[config.mk]
export PLATFORM = asap7
export DESIGN_NAME = instr_encoder_loader
export DESIGN_NICKNAME = d
export VERILOG_FILES = /design/src/rtl/instr_encoder_loader.sv
export SDC_FILE = /design/constraint.sdc
export NUM_CORES = 1
export LEC_CHECK = 0
export BUFFER_PORTS_ARGS = -buffer_cell BUFx2_ASAP7_75t_R
export CAP_MARGIN = 20
export CORE_ASPECT_RATIO = 1.2
export CORE_MARGIN = 1.2
export CORE_UTILIZATION = 40
export CORNER = WC
export CTS_CLUSTER_DIAMETER = 15
export DETAILED_ROUTE_END_ITERATION = 10
export GPL_ROUTABILITY_DRIVEN = 0
export PLACE_DENSITY_LB_ADDON = 0.15
export SETUP_SLACK_MARGIN = 5.0
export SLEW_MARGIN = 20
export SYNTH_ARGS = -nofsm -noshare
export SYNTH_HDL_FRONTEND = slang
export SYNTH_SLANG_ARGS = --single-unit
[constraint.sdc]
# times in ps, capacitances in fF
create_clock -name clk -period 500 [get_ports clk]
set_clock_uncertainty 20 [all_clocks]
set_input_delay 50 -clock clk [delete_from_list [all_inputs] [get_ports clk]]
set_output_delay 50 -clock clk [all_outputs]
set_load 5 [all_outputs]
[src/rtl/instr_encoder_loader.sv]
// Packs abstract RV32I instructions (ADD/ADDI/LW/SW) into 32-bit words and streams them into
// instruction memory through a small FIFO. Optional build macro: ENC_X0_DROP_EN.
module instr_encoder_loader #(
  parameter int DEPTH      = 64,
  parameter int FIFO_DEPTH = 4,
  localparam int AW        = $clog2(DEPTH)
) (
  input  logic          clk,
  input  logic          rst,
  input  logic          prog_start,
  input  logic          in_valid,
  output logic          in_ready,
  input  logic [1:0]    in_op,
  input  logic [4:0]    in_rd,
  input  logic [4:0]    in_rs1,
  input  logic [4:0]    in_rs2,
  input  logic [11:0]   in_imm,
  output logic          imem_we,
  output logic [AW-1:0] imem_addr,
  output logic [31:0]   imem_wdata,
  output logic [AW:0]   prog_len,
`ifdef ENC_X0_DROP_EN
  output logic [7:0]    drop_cnt,
`endif
  output logic          full
);
  // Handshake: a word is accepted on a rising edge where in_valid && in_ready;
  // in_ready never depends on in_valid.
  localparam int FW = $clog2(FIFO_DEPTH);
  localparam logic [1:0] OP_ADD = 2'b00, OP_ADDI = 2'b01, OP_LW = 2'b10, OP_SW = 2'b11;

  typedef enum logic {ST_RUN, ST_FULL} state_t;

  state_t        state_q, state_d;
  logic [31:0]   fifo_mem_q [FIFO_DEPTH];
  logic [FW-1:0] rd_ptr_q, rd_ptr_d, wr_ptr_q, wr_ptr_d;
  logic [FW:0]   cnt_q, cnt_d;
  logic [AW:0]   prog_len_q, prog_len_d;
  logic          imem_we_q, imem_we_d;
  logic [AW-1:0] imem_addr_q, imem_addr_d;
  logic [31:0]   imem_wdata_q, imem_wdata_d;
  logic [31:0]   enc_word;
  logic          accept, push, pop;
`ifdef ENC_X0_DROP_EN
  logic [7:0]    drop_cnt_q, drop_cnt_d;
  logic          drop;
`endif

  always_comb begin
    enc_word = '0;
    case (in_op)
      OP_ADD:  enc_word = {7'b0, in_rs2, in_rs1, 3'b000, in_rd, 7'b0110011};
      OP_ADDI: enc_word = {in_imm, in_rs1, 3'b000, in_rd, 7'b0010011};
      OP_LW:   enc_word = {in_imm, in_rs1, 3'b010, in_rd, 7'b0000011};
      OP_SW:   enc_word = {in_imm[11:5], in_rs2, in_rs1, 3'b010, in_imm[4:0], 7'b0100011};
      default: enc_word = '0;
    endcase
  end

  always_comb begin
    in_ready = (cnt_q != (FW+1)'(FIFO_DEPTH)) && !rst && !prog_start;
    accept   = in_valid && in_ready;
    push     = accept;
`ifdef ENC_X0_DROP_EN
    // Writes to x0 are architecturally dead; only the canonical NOP survives.
    drop = accept && (in_op != OP_SW) && (in_rd == 5'd0) &&
           !((in_op == OP_ADDI) && (in_rs1 == 5'd0) && (in_imm == 12'd0));
    if (drop) push = 1'b0;
    drop_cnt_d = drop_cnt_q;
    if (drop && (drop_cnt_q != 8'hFF)) drop_cnt_d = drop_cnt_q + 8'd1;
`endif
    pop          = (state_q == ST_RUN) && (cnt_q != '0);
    state_d      = state_q;
    rd_ptr_d     = rd_ptr_q;
    wr_ptr_d     = wr_ptr_q;
    cnt_d        = cnt_q;
    prog_len_d   = prog_len_q;
    imem_we_d    = 1'b0;
    imem_addr_d  = imem_addr_q;
    imem_wdata_d = imem_wdata_q;
    if (prog_start) begin
      rd_ptr_d   = '0;
      wr_ptr_d   = '0;
      cnt_d      = '0;
      prog_len_d = '0;
      state_d    = ST_RUN;
    end else begin
      if (pop) begin
        imem_we_d    = 1'b1;
        imem_addr_d  = prog_len_q[AW-1:0];
        imem_wdata_d = fifo_mem_q[rd_ptr_q];
        rd_ptr_d     = rd_ptr_q + 1'b1;
        prog_len_d   = prog_len_q + 1'b1;
        if (prog_len_q == (AW+1)'(DEPTH - 1)) state_d = ST_FULL;
      end
      if (push) wr_ptr_d = wr_ptr_q + 1'b1;
      if (push && !pop) cnt_d = cnt_q + 1'b1;
      else if (pop && !push) cnt_d = cnt_q - 1'b1;
    end
  end

  always_ff @(posedge clk) begin
    if (push) fifo_mem_q[wr_ptr_q] <= enc_word;
  end

  always_ff @(posedge clk) begin
    if (rst) begin
      state_q      <= ST_RUN;
      rd_ptr_q     <= '0;
      wr_ptr_q     <= '0;
      cnt_q        <= '0;
      prog_len_q   <= '0;
      imem_we_q    <= 1'b0;
      imem_addr_q  <= '0;
      imem_wdata_q <= '0;
`ifdef ENC_X0_DROP_EN
      drop_cnt_q   <= '0;
`endif
    end else begin
      state_q      <= state_d;
      rd_ptr_q     <= rd_ptr_d;
      wr_ptr_q     <= wr_ptr_d;
      cnt_q        <= cnt_d;
      prog_len_q   <= prog_len_d;
      imem_we_q    <= imem_we_d;
      imem_addr_q  <= imem_addr_d;
      imem_wdata_q <= imem_wdata_d;
`ifdef ENC_X0_DROP_EN
      drop_cnt_q   <= drop_cnt_d;
`endif
    end
  end

  assign imem_we    = imem_we_q;
  assign imem_addr  = imem_addr_q;
  assign imem_wdata = imem_wdata_q;
  assign prog_len   = prog_len_q;
  assign full       = (prog_len_q == (AW+1)'(DEPTH));
`ifdef ENC_X0_DROP_EN
  assign drop_cnt   = drop_cnt_q;
`endif
endmodule

==> results of run 1 <==
==> Yosys cell counts (6+ instances only) <==
cell type,n
OA211x2,82
OR4x1,22
BUFx2,90
AO31x2,10
AO21x1,59
OR3x1,36
BUFx6f,15
AND2x2,15
NAND2x1,71
AND3x1,44
XNOR2x2,6
INVx1,132
AOI21x1,27
AND5x1,7
DFFHQNx1,148
OA21x2,53
AND4x1,16
==> per-layer routing <==
metal  share of wire, %  wire length (microns)  track usage (%)
M7                    0                      0                0
M2                   41                    947             19.1
M3                   49                   1150             16.5
M5                  2.2                     51             2.02
M4                  8.2                    191             2.12
M6                    0                      0                0
==> worst min-delay path by stage <==
stage / endpoint / slack (ps) / cells after the start
after floorplan: state_q / 50 / 2
after global routing: imem_addr[2] / 2 / 4
after detailed placement: fifo_mem_q[3][31] / 57 / 1
after CTS: state_q / 1 / 5
final: state_q / 6 / 5
after global placement: fifo_mem_q[3][31] / 57 / 1
==> through the flow <==
step | instance area [sq um] | util [%] | power, mW | std cells | setup slack (ps)
2_1_floorplan | 105 | - | 0.393 | 853 | 63.0
3_3_place_gp | 109 | 42.0 | 0.403 | 985 | 57.2
3_5_place_dp | 109 | 42.0 | 0.404 | 985 | 44.3
4_1_cts | 119 | 45.9 | 0.723 | 1062 | 36.7
5_1_grt | 119 | 45.9 | 0.738 | 1062 | 17.1
6_report | 119 | 45.9 | 0.720 | 1062 | 29.7
==> area by class of cell <==
cell class | instances | area share (%)
Multi-Input combinational cell | 462 | 40.0
Timing Repair Buffer | 153 | 9.70
Inverter | 132 | 4.87
Clock inverter | 9 | 0.859
Clock buffer | 23 | 4.85
Tap cell | 130 | 3.19
Sequential cell | 148 | 36.4
Tie cell | 5 | 0.184
==> worst min-delay path, cell delays in order <==
cell     delay, ps
BUFx2           26
OR2x2           32
BUFx2           26
AOI21x1         10
BUFx2           26
==> logic make-up after synthesis <==
family                 Yosys count  synth area share [%]
AO/OA/AOI/OAI                  237                  25.1
XOR/XNOR                         7                  1.07
buffers and inverters          238                  13.9
flip-flops                     148                  41.0
other                            1                0.0416
AND/OR/NAND/NOR                218                  18.9
==> where the power goes <==
part / total [mW] / switching [mW] / internal (mW)
registers: 0.315 / 0.00958 / 0.305
logic: 0.0844 / 0.0377 / 0.0456
clock network: 0.321 / 0.118 / 0.203
total: 0.720 / 0.165 / 0.554
==> state kept, by name, indices dropped and copies added, names as in the netlist <==
signal / flops
prog_len: 7
state_q: 1
rd_ptr_q: 2
wr_ptr_q: 2
cnt_q: 3
fifo_mem_q: 100
imem_addr: 6
imem_wdata: 26
imem_we: 1
==> timing repair <==
item / 4_1_cts / 5_1_grt
gates resized for setup: 0 / 0
endpoints found under the hold margin: 90 / 0
hold buffers: 45 / 0
setup endpoints to repair: 0 / 0
==> impl_metrics.tcl, run 1 <==
set metrics [dict create \
    drv_slew 0 \
    ff2ff_path_depth 5 \
    post-route-period-util_pct 94.1 \
    synth_cell_types 26 \
    synthTopCellsByArea "DFFHQNx1 41%, OA211x2 9.1%, BUFx2 6.2%, NAND2x1 5.9%, INVx1 5.5%" \
    synth_flop_cell "DFFHQNx1" \
    core_sq_um 259 \
    drive_gt1_share_pct 38.5 \
    status "complete, no violations" \
    numCtsBuffers 17 \
    irDropWorstVdd_uv 2350 \
    grtUsageTotal_pct 8.20 \
    cts_max_path_buffers 2 \
    worstMarginPinSlew_ps 178 \
    worst_path_max_delay_cell "DFFHQNx1" \
    path_depth 5 \
    p_leak_nw 1580 \
    final_nets 952 \
    grt_pass1_vias 6915 \
    antennaDiodeCount 0 \
    ys_seq_area_share_pct 41.0 \
    final_cell_mix "146 x DFFHQNx1, 142 x BUFx2, 131 x INVx1" \
    die_area_sq_um 347 \
    syn_area_per_cell_sq_um 0.124 \
    cp-startpoint "cnt_q[1]" \
    yosys.area.top_type "DFFHQNx1" \
    wl_mm 2.34 \
    regArea_sq_um 43.2 \
    setup_viol 0 \
    drcViolationCount 0 \
    fillCellCount 1296 \
    crit_end "fifo_mem_q[1][13]" \
    synth-seq-cells 148 \
    wl_per_cell_microns 2.20 \
    grt_overflow 0 \
    cts.sinks 148 \
    critPathTopFamily "flip-flops" \
    worstHoldStart "prog_start" \
    dp_hpwl_mm 1.56 \
    r2r-end "fifo_mem_q[1][13]" \
    rsz0062_at_grt "false" \
    reg2reg_from "cnt_q[1]" \
    cts_tree "done" \
    clk_latency_ps 125 \
    maxCapViolCount 0 \
    synth_area_sq_um 105 \
    tns_ps 0 \
    vias 7540 \
    ant_nets 0 \
    initial_core_util_pct 40.7 \
    start_kind "flop" \
    synth_cells 849 \
    r2r_slack_ps 30 \
    die_h_microns 20.2 \
    path_clk_slew_ps 25 \
    max_freq_mhz 2130 \
    drt_iter0_drc 179 \
    slowest_delay_ps 126 \
    rows 65 \
    crit_fanout 41 \
    first_pass_iters 4 \
    required_ps 582 \
    final_common_cell "DFFHQNx1" \
    ys_async_sr_fraction_pct 0 \
    synth_top_area_share_pct 41.0 \
    crit_type "flop to flop" \
    worstSetupEndpointType "flop" \
    grt_pass1_wl_mm 3.64 \
    area_growth_pct 12.8 \
    routed_via_density 7.10 \
    min_path_type "input port to flop" \
    crit_chain "NAND2x1 -> OA211x2 -> BUFx6f -> AND4x1 -> AO21x1" \
    hold_viol_final 0 \
    die_width_microns 17.2 \
    ys_warn_count 1 \
    cts_setup_buffers 0 \
    io_buffers 75 \
    pwr_density_cell_nw_per_um2 6060 \
    multi_input_area_sq_um 47.5 \
    fin_hold_ws_ps 5.55 \
    ios 81 \
    path_buf_inv 1 \
    cts.htree.levels 4 \
    period_needed_ps 470 \
    slew_headroom_pct 44.5 \
    arrival_ps 552 \
    grt_start_max_net_pins 42 \
    cts_root_buf "BUFx4" \
]
No activity file was read; power rests on OpenSTA's default activity.
==> inputs of run 2 (changes only) <==
--- a/config.mk
+++ b/config.mk
@@ -14,6 +14,7 @@
 export CTS_CLUSTER_DIAMETER = 15
 export DETAILED_ROUTE_END_ITERATION = 10
 export GPL_ROUTABILITY_DRIVEN = 0
+export HOLD_SLACK_MARGIN = 6.0
 export PLACE_DENSITY_LB_ADDON = 0.15
 export SETUP_SLACK_MARGIN = 5.0
 export SLEW_MARGIN = 20
==> run 2 against run 1 <==
Against the previous run: design area unchanged; fmax decreased by 0.47%; critical endpoint unchanged; via count decreased by 0.28%; largest cell class unchanged; critical path type unchanged; global-route usage about the same; utilization unchanged; power about the same; sequential power about the same; critical path depth unchanged; setup slack got worse by 2.2 ps.
==> impl_metrics.tcl, run 2 (same netlist as run 1, synthesis figures left out) <==
set metrics [dict create \
    r2r_slack_ps 27 \
    stdcell_count 1062 \
    rows 65 \
    reg2reg_from "cnt_q[1]" \
    final_common_cell "DFFHQNx1" \
    drive_gt1_share_pct 38.5 \
    routed_via_density 7.08 \
    wl_m2_microns 948 \
    cts_resized 0 \
    grt_use_m2_pct 19.2 \
    grt_start_max_net_pins 42 \
    dp_hpwl_mm 1.56 \
    maxCapViolCount 0 \
    antennaDiodeCount 0 \
    wl_mm 2.34 \
    rsz0062_at_grt "false" \
    cts.sinks 148 \
    wl_m3_mm 1.14 \
    cts_max_path_buffers 2 \
    drt_iter0_drc 185 \
    grt_pass1_wl_mm 3.65 \
    place_area_sq_um 109 \
    busiest_layer "M2" \
    placed_cells 985 \
    vias 7519 \
    cts_tree "done" \
    crit_end "fifo_mem_q[1][13]" \
    largest_reg_flops 100 \
    setup_viol 0 \
    p_leak_nw 1580 \
    numCtsBuffers 17 \
    initial_core_util_pct 40.7 \
    top_register "fifo_mem_q" \
    drcViolationCount 0 \
    first_pass_iters 4 \
    fillCellCount 1299 \
    fin_hold_ws_ps 9.72 \
    worstSetupEndpointType "flop" \
    grt_pass1_vias 6917 \
    grtUsageTotal_pct 8.20 \
    cts_hold_buf 45 \
    final_area_sq_um 119 \
    tns_ps 0 \
    status "complete, no violations" \
    grt_overflow 0 \
    ff2ff_path_depth 5 \
    cts_setup_buffers 0 \
    r2r-end "fifo_mem_q[1][13]" \
    core_sq_um 259 \
    io_buffers 75 \
    worstMarginPinSlew_ps 176 \
    cts.htree.levels 4 \
    area_growth_pct 12.8 \
    regArea_sq_um 43.2 \
    wl_per_cell_microns 2.20 \
    start_kind "flop" \
    die_area_sq_um 347 \
    crit_type "flop to flop" \
    slew_headroom_pct 45.1 \
    ant_nets 0 \
    die_width_microns 17.2 \
    final_nets 952 \
    ios 81 \
    m3_usage_pct 16.5 \
    globalRoutem4Util_pct 2.11 \
    cp-startpoint "cnt_q[1]" \
    clk_latency_ps 125 \
    arrival_ps 555 \
    max_freq_mhz 2120 \
    pwr_density_cell_nw_per_um2 6060 \
    post-route-period-util_pct 94.5 \
    multi_input_area_sq_um 47.5 \
    min_path_type "input port to flop" \
    hold_viol_final 0 \
    die_h_microns 20.2 \
    path_clk_slew_ps 24 \
    required_ps 582 \
    routed-wl-m4_microns 194 \
    period_needed_ps 473 \
    final_cell_mix "146 x DFFHQNx1, 142 x BUFx2, 131 x INVx1" \
    drv_slew 0 \
    crit_fanout 41 \
    irDropWorstVdd_uv 2350 \
    cts_root_buf "BUFx4" \
]
-- run 2: stage by stage --
| stage | setup WS [ps] | util [%] | power, mW |
|---|---|---|---|
| 4_1_cts | 36.7 | 45.9 | 0.723 |
| 3_3_place_gp | 57.2 | 42.0 | 0.403 |
| 3_5_place_dp | 44.3 | 42.0 | 0.404 |
| 6_report | 27.5 | 45.9 | 0.720 |
| 2_1_floorplan | 63.0 | - | 0.393 |
| 5_1_grt | 17.1 | 45.9 | 0.738 |
-- run 2: per-layer routing --
metal	up-vias	part of all wire, %
M3	434	49
M2	4069	41
M6	0	0
M5	0	2.2
M1	2964	-
M7	-	0
M4	52	8.3
-- run 2: how the worst min path moves through the flow --
stage | start | to | depth (start not counted)
after floorplan | prog_start | state_q | 2
after global placement | fifo_mem_q[3][31] | fifo_mem_q[3][31] | 1
after detailed placement | fifo_mem_q[3][31] | fifo_mem_q[3][31] | 1
after CTS | in_imm[7] | fifo_mem_q[0][27] | 5
after global routing | in_imm[6] | fifo_mem_q[0][26] | 5
final | in_imm[7] | fifo_mem_q[0][27] | 5
-- run 2: where the power goes --
group	internal (mW)	switching [mW]	leakage (nW)	total (mW)
sequential	0.305	0.00957	411	0.315
combinational	0.0457	0.0378	1030	0.0845
clock	0.203	0.117	136	0.320
-- run 2: final cells by class --
cell class | count | area share (%)
timing repair buffer | 153 | 9.70
multi-input combinational | 462 | 40.0
inverter | 132 | 4.87
sequential | 148 | 36.4
clock inverter | 9 | 0.859
tap | 130 | 3.19
tie | 5 | 0.184
clock buffer | 23 | 4.85
-- run 2: worst max-delay path, stage by stage, from the launching register on --
cell and delay (ps):
DFFHQNx1 125, NAND2x1 49, OA211x2 70, BUFx6f 57, AND4x1 70, AO21x1 31
